`src/rtl/cmd_ctrl.sv`:
```
// cmd_ctrl -- byte-stream command decoder driving a register file, an ALU
// and a TX FIFO.
//
// Ports
//   CLK, RST                   clock, synchronous active-high reset
//   RX_P_DATA, RX_D_VLD        incoming command/operand bytes
//   RF_ADDR, RF_WR_EN, RF_RD_EN, RF_WR_DATA, RF_RD_DATA, RF_RD_VLD
//                              register-file access
//   ALU_FUNC, ALU_EN, ALU_CLK_EN, ALU_OUT, ALU_OUT_VLD
//                              ALU control and result
//   FIFO_WR_DATA, FIFO_WR_INC, FIFO_FULL
//                              TX FIFO write port
//   BUSY                       FSM not idle
//   CMD_ERR                    one-cycle error pulse
//
// state    | meaning
// IDLE     | waiting for an opcode byte
// GET_ADDR | waiting for the address byte (AA/BB/EE)
// GET_DATA | waiting for the write-data byte (AA)
// GET_A    | waiting for operand A, written to RF address 0
// GET_B    | waiting for operand B, written to RF address 1
// GET_FN   | waiting for the ALU function byte
// RF_RD    | RF_RD_EN high for single read
// RF_WAIT  | waiting for RF_RD_VLD of single read
// ALU_RUN  | ALU_EN high, ALU clock enabled
// ALU_WAIT | ALU clock enabled, waiting for ALU_OUT_VLD
// TX_LO    | pushing low result word to FIFO
// TX_HI    | pushing high result word to FIFO
// GET_CNT  | waiting for the burst count byte
// BR_RD    | RF_RD_EN high for one burst word
// BR_WAIT  | waiting for RF_RD_VLD of burst word
// BR_TX    | pushing burst word to FIFO, then next address
module cmd_ctrl #(
   parameter int DATA_WIDTH     = 8,
   parameter int ADDR_WIDTH     = 4,
   parameter int ALU_FUNC_WIDTH = 4
) (
   input  logic                      CLK,
   input  logic                      RST,
   input  logic [DATA_WIDTH-1:0]     RX_P_DATA,
   input  logic                      RX_D_VLD,
   output logic [ADDR_WIDTH-1:0]     RF_ADDR,
   output logic                      RF_WR_EN,
   output logic                      RF_RD_EN,
   output logic [DATA_WIDTH-1:0]     RF_WR_DATA,
   input  logic [DATA_WIDTH-1:0]     RF_RD_DATA,
   input  logic                      RF_RD_VLD,
   output logic [ALU_FUNC_WIDTH-1:0] ALU_FUNC,
   output logic                      ALU_EN,
   output logic                      ALU_CLK_EN,
   input  logic [2*DATA_WIDTH-1:0]   ALU_OUT,
   input  logic                      ALU_OUT_VLD,
   output logic [DATA_WIDTH-1:0]     FIFO_WR_DATA,
   output logic                      FIFO_WR_INC,
   input  logic                      FIFO_FULL,
   output logic                      BUSY,
   output logic                      CMD_ERR
);

   typedef enum logic [3:0] {
      IDLE, GET_ADDR, GET_DATA, GET_A, GET_B, GET_FN, RF_RD, RF_WAIT,
      ALU_RUN, ALU_WAIT, TX_LO, TX_HI, GET_CNT, BR_RD, BR_WAIT, BR_TX
   } state_t;

   localparam logic [7:0] OP_RF_WR  = 8'hAA;
   localparam logic [7:0] OP_RF_RD  = 8'hBB;
   localparam logic [7:0] OP_ALU_OP = 8'hCC;
   localparam logic [7:0] OP_ALU_NO = 8'hDD;
   localparam logic [7:0] OP_BURST  = 8'hEE;

   state_t                      state, state_nx;
   logic [7:0]                  op_q, op_nx;
   logic [2*DATA_WIDTH-1:0]     result_q, result_nx;
   logic [DATA_WIDTH-1:0]       count_q, count_nx;
   logic [ADDR_WIDTH-1:0]       addr_nx;
   logic [DATA_WIDTH-1:0]       wr_data_nx, fifo_data_nx;
   logic [ALU_FUNC_WIDTH-1:0]   func_nx;
   logic                        wr_en_nx, rd_en_nx, alu_en_nx, clk_en_nx;
   logic                        fifo_inc_nx, err_nx;
   logic                        rx_state, tx_ok;

   // Opcodes occupy the low byte; any set upper bit makes the byte unknown.
   function automatic logic is_op(input logic [DATA_WIDTH-1:0] b, input logic [7:0] op);
      return b == DATA_WIDTH'(op);
   endfunction

   // A write is only issued when no pulse is already in flight, so FIFO_FULL
   // has had a cycle to reflect the previous word before the next decision.
   assign tx_ok    = !FIFO_FULL && !FIFO_WR_INC;
   assign rx_state = state inside {IDLE, GET_ADDR, GET_DATA, GET_A, GET_B, GET_FN, GET_CNT};
   assign BUSY     = (state != IDLE);

   always_comb begin
      state_nx     = state;
      op_nx        = op_q;
      result_nx    = result_q;
      count_nx     = count_q;
      addr_nx      = RF_ADDR;
      wr_data_nx   = RF_WR_DATA;
      fifo_data_nx = FIFO_WR_DATA;
      func_nx      = ALU_FUNC;
      wr_en_nx     = 1'b0;
      fifo_inc_nx  = 1'b0;
      err_nx       = 1'b0;

      case (state)
         IDLE: if (RX_D_VLD) begin
            op_nx = RX_P_DATA[7:0];
            if (is_op(RX_P_DATA, OP_RF_WR) || is_op(RX_P_DATA, OP_RF_RD) ||
                is_op(RX_P_DATA, OP_BURST))
               state_nx = GET_ADDR;
            else if (is_op(RX_P_DATA, OP_ALU_OP))
               state_nx = GET_A;
            else if (is_op(RX_P_DATA, OP_ALU_NO))
               state_nx = GET_FN;
            else
               err_nx = 1'b1;
         end
         GET_ADDR: if (RX_D_VLD) begin
            addr_nx = RX_P_DATA[ADDR_WIDTH-1:0];
            if (op_q == OP_RF_WR)      state_nx = GET_DATA;
            else if (op_q == OP_RF_RD) state_nx = RF_RD;
            else                       state_nx = GET_CNT;
         end
         GET_DATA: if (RX_D_VLD) begin
            wr_data_nx = RX_P_DATA;
            wr_en_nx   = 1'b1;
            state_nx   = IDLE;
         end
         GET_A: if (RX_D_VLD) begin
            addr_nx    = '0;
            wr_data_nx = RX_P_DATA;
            wr_en_nx   = 1'b1;
            state_nx   = GET_B;
         end
         GET_B: if (RX_D_VLD) begin
            addr_nx    = ADDR_WIDTH'(1);
            wr_data_nx = RX_P_DATA;
            wr_en_nx   = 1'b1;
            state_nx   = GET_FN;
         end
         GET_FN: if (RX_D_VLD) begin
            func_nx  = RX_P_DATA[ALU_FUNC_WIDTH-1:0];
            state_nx = ALU_RUN;
         end
         GET_CNT: if (RX_D_VLD) begin
            if (RX_P_DATA == '0) begin
               err_nx   = 1'b1;
               state_nx = IDLE;
            end else begin
               count_nx = RX_P_DATA;
               state_nx = BR_RD;
            end
         end
         RF_RD:   state_nx = RF_WAIT;
         RF_WAIT: if (RF_RD_VLD) begin
            result_nx = {{DATA_WIDTH{1'b0}}, RF_RD_DATA};
            state_nx  = TX_LO;
         end
         ALU_RUN:  state_nx = ALU_WAIT;
         ALU_WAIT: if (ALU_OUT_VLD) begin
            result_nx = ALU_OUT;
            state_nx  = TX_LO;
         end
         TX_LO: if (tx_ok) begin
            fifo_data_nx = result_q[DATA_WIDTH-1:0];
            fifo_inc_nx  = 1'b1;
            state_nx     = (op_q == OP_RF_RD) ? IDLE : TX_HI;
         end
         TX_HI: if (tx_ok) begin
            fifo_data_nx = result_q[2*DATA_WIDTH-1:DATA_WIDTH];
            fifo_inc_nx  = 1'b1;
            state_nx     = IDLE;
         end
         BR_RD:   state_nx = BR_WAIT;
         BR_WAIT: if (RF_RD_VLD) begin
            result_nx = {{DATA_WIDTH{1'b0}}, RF_RD_DATA};
            state_nx  = BR_TX;
         end
         BR_TX: if (tx_ok) begin
            fifo_data_nx = result_q[DATA_WIDTH-1:0];
            fifo_inc_nx  = 1'b1;
            addr_nx      = RF_ADDR + ADDR_WIDTH'(1);
            count_nx     = count_q - DATA_WIDTH'(1);
            state_nx     = (count_q == DATA_WIDTH'(1)) ? IDLE : BR_RD;
         end
         default: state_nx = IDLE;
      endcase

      if (RX_D_VLD && !rx_state)
         err_nx = 1'b1;

      // Strobes tied to a state are registered from the next state so they
      // are high exactly while the FSM sits in that state.
      rd_en_nx  = (state_nx == RF_RD) || (state_nx == BR_RD);
      alu_en_nx = (state_nx == ALU_RUN);
      clk_en_nx = (state_nx == ALU_RUN) || (state_nx == ALU_WAIT);
   end

   always_ff @(posedge CLK) begin
      if (RST) begin
         state        <= IDLE;
         op_q         <= '0;
         result_q     <= '0;
         count_q      <= '0;
         RF_ADDR      <= '0;
         RF_WR_DATA   <= '0;
         RF_WR_EN     <= 1'b0;
         RF_RD_EN     <= 1'b0;
         ALU_FUNC     <= '0;
         ALU_EN       <= 1'b0;
         ALU_CLK_EN   <= 1'b0;
         FIFO_WR_DATA <= '0;
         FIFO_WR_INC  <= 1'b0;
         CMD_ERR      <= 1'b0;
      end else begin
         state        <= state_nx;
         op_q         <= op_nx;
         result_q     <= result_nx;
         count_q      <= count_nx;
         RF_ADDR      <= addr_nx;
         RF_WR_DATA   <= wr_data_nx;
         RF_WR_EN     <= wr_en_nx;
         RF_RD_EN     <= rd_en_nx;
         ALU_FUNC     <= func_nx;
         ALU_EN       <= alu_en_nx;
         ALU_CLK_EN   <= clk_en_nx;
         FIFO_WR_DATA <= fifo_data_nx;
         FIFO_WR_INC  <= fifo_inc_nx;
         CMD_ERR      <= err_nx;
      end
   end

endmodule
```
`config.mk`:
```
export PLATFORM = asap7
export DESIGN_NAME = cmd_ctrl
export DESIGN_NICKNAME = d
export VERILOG_FILES = /design/src/rtl/cmd_ctrl.sv
export SDC_FILE = /design/constraint.sdc
export NUM_CORES = 1
export LEC_CHECK = 0
export BUFFER_PORTS_ARGS = -buffer_cell BUFx2_ASAP7_75t_R
export CORE_ASPECT_RATIO = 1.25
export CORE_UTILIZATION = 55
export CORNER = TC
export CTS_CLUSTER_DIAMETER = 5
export DETAILED_ROUTE_END_ITERATION = 12
export PLACE_DENSITY = 0.79
export SKIP_LAST_GASP = 1
export SLEW_MARGIN = 20
export SYNTH_ARGS = -nofsm -noshare
export SYNTH_HDL_FRONTEND = slang
export SYNTH_SLANG_ARGS = --single-unit
```
`constraint.sdc`:
```
# times in ps, capacitances in fF
create_clock -name CLK -period 670 [get_ports CLK]
set_input_delay 134 -clock CLK [delete_from_list [all_inputs] [get_ports CLK]]
set_output_delay 134 -clock CLK [all_outputs]
set_load 5 [all_outputs]
```
==> results.toml, run 1 <==
[run_status]
outcome = "finished clean"

[floorplan]
initial_core_util = 0.565
fp.dieH_um = 13.3
design.die.area_um2 = 147
row_count = 41
die_width_um = 11.1
floorplan.io_pins = 69
standard_cell_core_area_um2 = 99.8

[worst_hold_path]
timing.hold.worst_path_depth = 1
hp-class = "register to register"
min-delay-start = "FIFO_WR_DATA[2]"

[pwr]
ratio_of_total_power_to_cell_area_nw_per_um2 = 5600
max-vdd-ir-drop_mv = 1.91
leakagePower_nw = 61.6

[sta]
worst-slew-pin-transition_ps = 233
slew-limit-headroom = 0.271
timing.final.crit_share = 0.698
final_setup_violation_count = 0
hold_violations = 0
report.final.slew_viol_count = 0
rsz0062_at_grt = "false"
setup-tns-final_ps = 0
post-route-min-period_ps = 468
clock_skew_ps = 3.94
max_freq_ghz = 2.14
hold_slack_ps = 57.7

[clocking]
clockRootBuffer = "BUFx4_ASAP7_75t_R"
cts_tree = "built"
cts_buffers = 9
cts.repair_timing.setup_buffer_count = 0
cts_num_sinks = 66
ctsLongestPathBuffers = 2
cts_htree_levels = 3
hold_buffers = 0
clk-insertion-delay-late_ps = 64
cts.reportedPaths.clkPinSlew_ps = 24
post_cts_resize_count = 0

[layout]
area_growth_pct = 12.6
n_antenna_cell = 0
commonest_non_fill_non_tap_cell_in_the_layout = "BUFx2_ASAP7_75t_R"
fillerInstances = 583
nNetsFinal = 552
most-common-layout-cells = "BUFx2_ASAP7_75t_R (69), DFFHQNx1_ASAP7_75t_R (66), INVx1_ASAP7_75t_R (60)"
post_route_cells_drive_above_1_share = 0.356

[route]
vias = 4449
route.detailed.drc = 0
m3RoutedLength_um = 608
dr.first_iter.drc_count = 92
route.antenna.remaining_nets = 0
drt-vias-per-instance = 7.40
routedLengthm2_um = 408
firstDrtPassIters = 3
drt_wl_total_mm = 1.19
dr_wl_m4_um = 114
wire_per_inst_um = 1.99

[grt]
grt_pass1_wl_mm = 1.89
grt_max_degree = 40
track_usage = 0.0996
number_of_global_route_vias_before_repair = 4069
grt_overflow_total = 0

[placement]
gpl.final_weighted_congestion = 0.574
detail_placement_hpwl_um = 849
portBuffers = 68

[logic_synthesis]
syn_avg_cell_area_um2 = 0.120
synth_cell_types = 33
synth_largest_type_area_fraction = 0.341
largest_family_of_logic_cells_by_synthesized_area = "compound AO/OA/AOI/OAI gates"
syn_inst = 470
adder_cell_share_of_the_synthesized_area = 0
yosysSeqAreaShare = 0.341
synth.yosys.warnings = 1
post_synth_net_total = 508
cell_types_with_the_largest_area_share_after_synthesis = "DFFHQNx1_ASAP7_75t_R (34%), OA211x2_ASAP7_75t_R (8.7%), AO21x1_ASAP7_75t_R (6.7%)"
compound_cell_area_share_of_the_yosys_netlist = 0.296
ys_ff_latch = 66
synthesis.area_um2 = 56.4
cell_type_contributing_the_most_total_cell_area_after_synthesis = "DFFHQNx1_ASAP7_75t_R"
synthSimpleGateAreaFrac = 0.264
post_synth_xor_area_fraction = 0.00284

[setup_path]
cell_chain_critical_path = "NOR2x1 > AND2x2 > OA211x2 > AOI211x1 > AND5x2 > NOR2x2 > OA211x2"
required_ps = 730
timing.critical_path.mode_cell = "OA211x2_ASAP7_75t_R"
crit_start = "state[3]"
critical_path_end_type = "register"
crit_type = "register to register"
cp_arrival_ps = 528
slowest_delay_ps = 125
worstPathMaxFanout = 22
slowest_stage = "DFFHQNx1_ASAP7_75t_R"
timing.rr.start = "state[3]"
rr_worst_depth = 7
crit_path_start_kind = "register"

[job]
maxCapViolCount = 0
==> logic make-up (layout without fill, tap and decap cells) <==
kind of cell / Yosys count / after routing
buffers and inverters: 95 / 144
AO/OA/AOI/OAI: 148 / 148
AND/OR/NAND/NOR: 160 / 160
XOR/XNOR: 1 / 1
flip-flops: 66 / 66
==> critical path: cells and delay by family (launching register included) <==
kind,cells,cell delay [ps]
and+or+nand+nor,4,207
AOI/OAI and AO/OA,3,127
DFF,1,125
==> worst paths after layout <==
path	slack [ps]	end
setup / recovery	202	RF_RD_EN
setup reg to reg	202	RF_RD_EN
hold / removal	58	FIFO_WR_DATA[2]
hold reg to reg	58	FIFO_WR_DATA[2]
==> registers in the layout, summed over array words and instances (netlist names), 4 cells and up <==
register      flops
op_q              8
result_q         16
ALU_FUNC          4
FIFO_WR_DATA      8
state             4
count_q           8
RF_ADDR           4
RF_WR_DATA        8
==> power breakdown <==
part / internal (mW) / switching, mW
Sequential: 0.132 / 0.0128
Combinational: 0.0403 / 0.0514
Clock: 0.0720 / 0.0466
==> through the flow <==
step | total power [mW] | instances | worst slack [ps] | utilization | area (µm²)
after floorplan | 0.227 | 470 | 275 | - | 56.4
after global placement | 0.240 | 585 | 229 | 0.611 | 61.0
after detailed placement | 0.241 | 585 | 218 | 0.611 | 61.0
after CTS | 0.355 | 601 | 212 | 0.637 | 63.6
after global routing | 0.364 | 601 | 193 | 0.637 | 63.6
final | 0.356 | 601 | 202 | 0.637 | 63.6
==> final cells by class <==
type,count,area [µm²],share of cell area
clock buffers,13,2.30,0.0362
clock inverters,3,0.248,0.00390
inverters,60,2.62,0.0413
multi-input cells,309,31.8,0.500
flip-flops and latches,66,19.2,0.303
well taps,82,2.39,0.0376
repair buffers,68,4.96,0.0780
==> synth_stat cells <==
master and count:
DFFHQNx1_ASAP7_75t_R 66, INVx1_ASAP7_75t_R 60, AO21x1_ASAP7_75t_R 43, OA211x2_ASAP7_75t_R 42
NAND2x1_ASAP7_75t_R 35, BUFx2_ASAP7_75t_R 28, AND3x1_ASAP7_75t_R 26, AND2x2_ASAP7_75t_R 21
NOR2x1_ASAP7_75t_R 19, OR3x1_ASAP7_75t_R 19, OA21x2_ASAP7_75t_R 17, OR2x2_ASAP7_75t_R 15
OAI21x1_ASAP7_75t_R 12, AOI211x1_ASAP7_75t_R 10, AND4x1_ASAP7_75t_R 9, AO22x1_ASAP7_75t_R 7
AOI21x1_ASAP7_75t_R 6, AO32x1_ASAP7_75t_R 5, BUFx3_ASAP7_75t_R 5, OR4x1_ASAP7_75t_R 4
OR5x1_ASAP7_75t_R 4, AO221x1_ASAP7_75t_R 3, BUFx6f_ASAP7_75t_R 2, NAND3x1_ASAP7_75t_R 2
NOR3x1_ASAP7_75t_R 2, AND4x2_ASAP7_75t_R 1, AND5x1_ASAP7_75t_R 1, AND5x2_ASAP7_75t_R 1
NOR2x2_ASAP7_75t_R 1, OA222x2_ASAP7_75t_R 1, OA31x2_ASAP7_75t_R 1, OAI22x1_ASAP7_75t_R 1
XNOR2x2_ASAP7_75t_R 1
==> metal layers <==
metal  track usage  share of wire  up-vias
M1               -              -     1729
M2           0.203           0.34     2346
M3           0.208           0.51      301
M4          0.0317          0.095       73
M5          0.0433          0.051        0
M6               0              0        0
M7               0              0        -
Note: power is estimated with default switching activity, not from simulation.
==> run 2, diff against run 1 <==
==> constraint.sdc (replaced) <==
# times in ps, capacitances in fF
create_clock -name CLK -period 460 [get_ports CLK]
set_input_delay 92 -clock CLK [delete_from_list [all_inputs] [get_ports CLK]]
set_output_delay 92 -clock CLK [all_outputs]
set_load 5 [all_outputs]
==> results.toml, run 2 (synthesis results as in run 1) <==
[run_status]
outcome = "finished clean"

[sta]
hold_violations = 0
clock_skew_ps = 4.79
worst-slew-pin-transition_ps = 233
max_freq_ghz = 2.58
post-route-min-period_ps = 388
slew-limit-headroom = 0.271
timing.final.crit_share = 0.842
report.final.slew_viol_count = 0
final_setup_violation_count = 0
rsz0062_at_grt = "false"
setup-tns-final_ps = 0

[pwr]
comb_power_share = 0.300
clock_power_share = 0.279
power.internal_mw = 0.328
power_mw = 0.485
switching_share = 0.325
p_seq_frac = 0.421
max-vdd-ir-drop_mv = 2.77
power_switching_mw = 0.158
leakagePower_nw = 62.4
ratio_of_total_power_to_cell_area_nw_per_um2 = 7600

[layout]
commonest_non_fill_non_tap_cell_in_the_layout = "BUFx2_ASAP7_75t_R"
fillerInstances = 576
n_antenna_cell = 0
flip_flop_count_of_the_largest_register_all_copies_and_words_added = 16
area_growth_pct = 13.2
layout_cells_excl_fill = 612
post_route_cells_drive_above_1_share = 0.370
most-common-layout-cells = "BUFx2_ASAP7_75t_R (70), DFFHQNx1_ASAP7_75t_R (66), INVx1_ASAP7_75t_R (60)"
stdcell_area_um2 = 63.9
finalCoreUtilization = 0.640
largest_register = "result_q"
nNetsFinal = 563

[setup_path]
cp_arrival_ps = 296
critical_path_end_type = "primary output"
crit_type = "register to primary output"
reg2reg_slack_ps = 87
required_ps = 368
worstPathMaxFanout = 12
crit_path_start_kind = "register"

[grt]
grt_max_degree = 40
track_usage = 0.102
grt_pass1_wl_mm = 1.93
number_of_global_route_vias_before_repair = 4061
grt_overflow_total = 0

[route]
route.detailed.drc = 0
firstDrtPassIters = 3
wire_per_inst_um = 1.96
dr.first_iter.drc_count = 130
drt_wl_total_mm = 1.20
route.antenna.remaining_nets = 0
drt-vias-per-instance = 7.23
vias = 4423

[clocking]
cts_tree = "built"
cts_htree_levels = 3
cts_buffers = 9
cts.repair_timing.setup_buffer_count = 0
cts.reportedPaths.clkPinSlew_ps = 23
hold_buffers = 0
ctsLongestPathBuffers = 2
clockRootBuffer = "BUFx4_ASAP7_75t_R"
cts_num_sinks = 66
clk-insertion-delay-late_ps = 64
post_cts_resize_count = 0

[floorplan]
standard_cell_core_area_um2 = 99.8
initial_core_util = 0.565
design.die.area_um2 = 147
fp.dieH_um = 13.3
row_count = 41
die_width_um = 11.1
floorplan.io_pins = 69

[worst_hold_path]
hp-class = "register to register"

[placement]
placed_cells = 596
portBuffers = 68
dpl_cell_area_um2 = 62.0
gpl.final_weighted_congestion = 0.612
detail_placement_hpwl_um = 894

[job]
maxCapViolCount = 0
-- run 2: worst paths after layout --
path,from,end,cells past startpoint
worst min-delay path,FIFO_WR_DATA[2],FIFO_WR_DATA[2],1
worst max-delay path,state[1],BUSY,4
worst min register to register,FIFO_WR_DATA[2],FIFO_WR_DATA[2],1
worst max register to register,state[1],RF_RD_EN,7
-- run 2: metal layers --
metal | global-route usage | wire length [µm]
M2 | 0.209 | 416
M3 | 0.218 | 637
M4 | 0.0298 | 99
M5 | 0.0363 | 47
M6 | 0 | 0
M7 | 0 | 0
-- run 2: worst max-delay path, stage by stage, from the launching register on --
cell                  delay [ps]
DFFHQNx1_ASAP7_75t_R          91
BUFx3_ASAP7_75t_R             41
AND4x1_ASAP7_75t_R            47
INVx1_ASAP7_75t_R             19
BUFx2_ASAP7_75t_R             31
-- run 2: per-stage QoR --
| stage | setup slack (ps) | hold slack [ps] |
|---|---|---|
| 4_1_cts | 74.8 | 58.6 |
| 5_1_grt | 60.1 | 59.1 |
| 2_1_floorplan | 107 | 56.2 |
| 6_report | 72.5 | 57.8 |
| 3_5_place_dp | 96.7 | 57.8 |
| 3_3_place_gp | 98.1 | 58.1 |
-- run 2: cell type report --
| cell class | instances | area (µm²) | area share |
|---|---|---|---|
| Multi-Input combinational cell | 309 | 31.8 | 0.498 |
| Clock buffer | 13 | 1.71 | 0.0267 |
| Sequential cell | 66 | 19.2 | 0.301 |
| Tap cell | 82 | 2.39 | 0.0374 |
| Inverter | 60 | 2.62 | 0.0411 |
| Timing Repair Buffer | 79 | 5.92 | 0.0926 |
| Clock inverter | 3 | 0.219 | 0.00342 |
-- run 2: power groups by stage --
stage	Clock, mW	Sequential [mW]	Combinational [mW]
after floorplan	0	0.209	0.123
after global placement	0	0.212	0.144
after detailed placement	0	0.212	0.144
after CTS	0.136	0.204	0.145
after global routing	0.142	0.205	0.152
final	0.135	0.204	0.145
==> run 3, diff against run 2 <==
--- a/config.mk
+++ b/config.mk
@@ -7,11 +7,11 @@
 export LEC_CHECK = 0
 export BUFFER_PORTS_ARGS = -buffer_cell BUFx2_ASAP7_75t_R
 export CORE_ASPECT_RATIO = 1.25
-export CORE_UTILIZATION = 55
+export CORE_UTILIZATION = 52
 export CORNER = TC
 export CTS_CLUSTER_DIAMETER = 5
 export DETAILED_ROUTE_END_ITERATION = 12
-export PLACE_DENSITY = 0.79
+export PLACE_DENSITY = 0.78
 export SKIP_LAST_GASP = 1
 export SLEW_MARGIN = 20
 export SYNTH_ARGS = -nofsm -noshare
==> constraint.sdc (replaced) <==
# times in ps, capacitances in fF
create_clock -name CLK -period 345 [get_ports CLK]
set_input_delay 69 -clock CLK [delete_from_list [all_inputs] [get_ports CLK]]
set_output_delay 69 -clock CLK [all_outputs]
set_load 5 [all_outputs]
==> results.toml, run 3 (synthesis results as in run 1) <==
[clocking]
clk-insertion-delay-late_ps = 64
ctsLongestPathBuffers = 2
clockRootBuffer = "BUFx4_ASAP7_75t_R"
cts_htree_levels = 3
cts_tree = "built"
cts.reportedPaths.clkPinSlew_ps = 23
cts_num_sinks = 66
cts_buffers = 9

[layout]
most-common-layout-cells = "BUFx2_ASAP7_75t_R (68), DFFHQNx1_ASAP7_75t_R (64), INVx1_ASAP7_75t_R (60)"
fillerInstances = 586
flip_flop_count_of_the_largest_register_all_copies_and_words_added = 16
post_route_cells_drive_above_1_share = 0.396
n_antenna_cell = 0
largest_register = "result_q"
commonest_non_fill_non_tap_cell_in_the_layout = "BUFx2_ASAP7_75t_R"
area_growth_pct = 17.4
finalCoreUtilization = 0.629
stdcell_area_um2 = 66.3
multi_input_comb_area_um2 = 31.8
final-seq-area_um2 = 19.3
layout_cells_excl_fill = 634
nNetsFinal = 583

[pwr]
leakagePower_nw = 67.1
ratio_of_total_power_to_cell_area_nw_per_um2 = 10200
power_mw = 0.678
max-vdd-ir-drop_mv = 4.42

[grt]
grt.m2_usage = 0.214
grt_pass1_wl_mm = 2.00
number_of_global_route_vias_before_repair = 4312
grt_util_m3 = 0.216
track_usage = 0.102
m4_track_demand_over_resource_in_global_routing = 0.0240
grt_overflow_total = 0
globalRoute.busiestLayer = "M3"
grt_max_degree = 40

[sta]
postLayoutSetupSlackWorst_ps = 9.94
max_freq_ghz = 2.98
rsz0062_at_grt = "false"
worst-slew-pin-transition_ps = 148
slew-limit-headroom = 0.537
timing.final.crit_share = 0.971
hold_slack_ps = 34.5
setup-tns-final_ps = 0
hold_violations = 0
post-route-min-period_ps = 335
clock_skew_ps = 4.19
report.final.slew_viol_count = 0
final_setup_violation_count = 0

[placement]
placement.setup.worst_slack_ps = 8.91
placed_cells = 616
detail_placement_hpwl_um = 921
dpl_cell_area_um2 = 63.8
gpl.final_weighted_congestion = 0.613
portBuffers = 68

[worst_hold_path]
hp-class = "primary input to register"
min-delay-start = "RST"
timing.hold.worst_path_depth = 2
min_delay_endpoint = "count_q[2]"

[route]
vias = 4581
route.antenna.remaining_nets = 0
dr.first_iter.drc_count = 96
drt_wl_total_mm = 1.24
drt-vias-per-instance = 7.23
wire_per_inst_um = 1.96
firstDrtPassIters = 4
route.detailed.drc = 0

[floorplan]
row_count = 42
standard_cell_core_area_um2 = 105
design.die.area_um2 = 154
fp.dieH_um = 13.6
die_width_um = 11.3
initial_core_util = 0.536
floorplan.io_pins = 69

[setup_path]
reg2reg_to = "RF_RD_EN"
crit_start = "state[0]"
crit_type = "register to primary output"
critical_path_end_type = "primary output"
timing.rr.start = "state[2]"
cp_arrival_ps = 266
worstPathMaxFanout = 9
reg2reg_slack_ps = 15
rr_worst_depth = 9
crit_path_start_kind = "register"
required_ps = 276

[run_status]
outcome = "finished clean"

[job]
maxCapViolCount = 0
[run 3: changes by cell type in the layout (fill, tap and decap cells not counted), sizes merged]
cell | previous run | this run
BUF | 92 | 112
[run 3: timing repair]
action,CTS,global route
gates cloned,0,0
endpoints found under the hold margin,0,0
gates resized for setup,2,0
setup buffers,0,2
setup endpoints to repair,1,1
hold buffers,0,0
[run 3: cell type report]
cell class / count / share of cell area
Multi-Input combinational cell: 309 / 0.480
Sequential cell: 66 / 0.291
Timing Repair Buffer: 99 / 0.120
Inverter: 60 / 0.0396
Tap cell: 84 / 0.0370
Clock buffer: 13 / 0.0284
Clock inverter: 3 / 0.00440
[run 3: worst max path at each step]
stage / endpoint
floorplan: count_q[0]
global placement: count_q[3]
detailed placement: count_q[3]
CTS: BUSY
global route: BUSY
finish: BUSY
[run 3: report_power, final]
part | total [mW] | switching (mW) | leakage, nW | internal [mW]
clock network | 0.198 | 0.0877 | 2.90 | 0.110
logic | 0.207 | 0.114 | 49.6 | 0.0933
registers | 0.273 | 0.0157 | 14.6 | 0.258
total | 0.678 | 0.217 | 67.1 | 0.461
[run 3: layer usage]
layer	wire (µm)	vias up
M5	54	0
M2	426	2417
M6	0	0
M1	-	1791
M4	118	63
M3	644	310
M7	0	-
[run 3: critical path, stage by stage (launching register included)]
cell	delay, ps
DFFHQNx2_ASAP7_75t_R	77
BUFx6f_ASAP7_75t_R	29
AND4x1_ASAP7_75t_R	45
INVx1_ASAP7_75t_R	18
BUFx2_ASAP7_75t_R	31
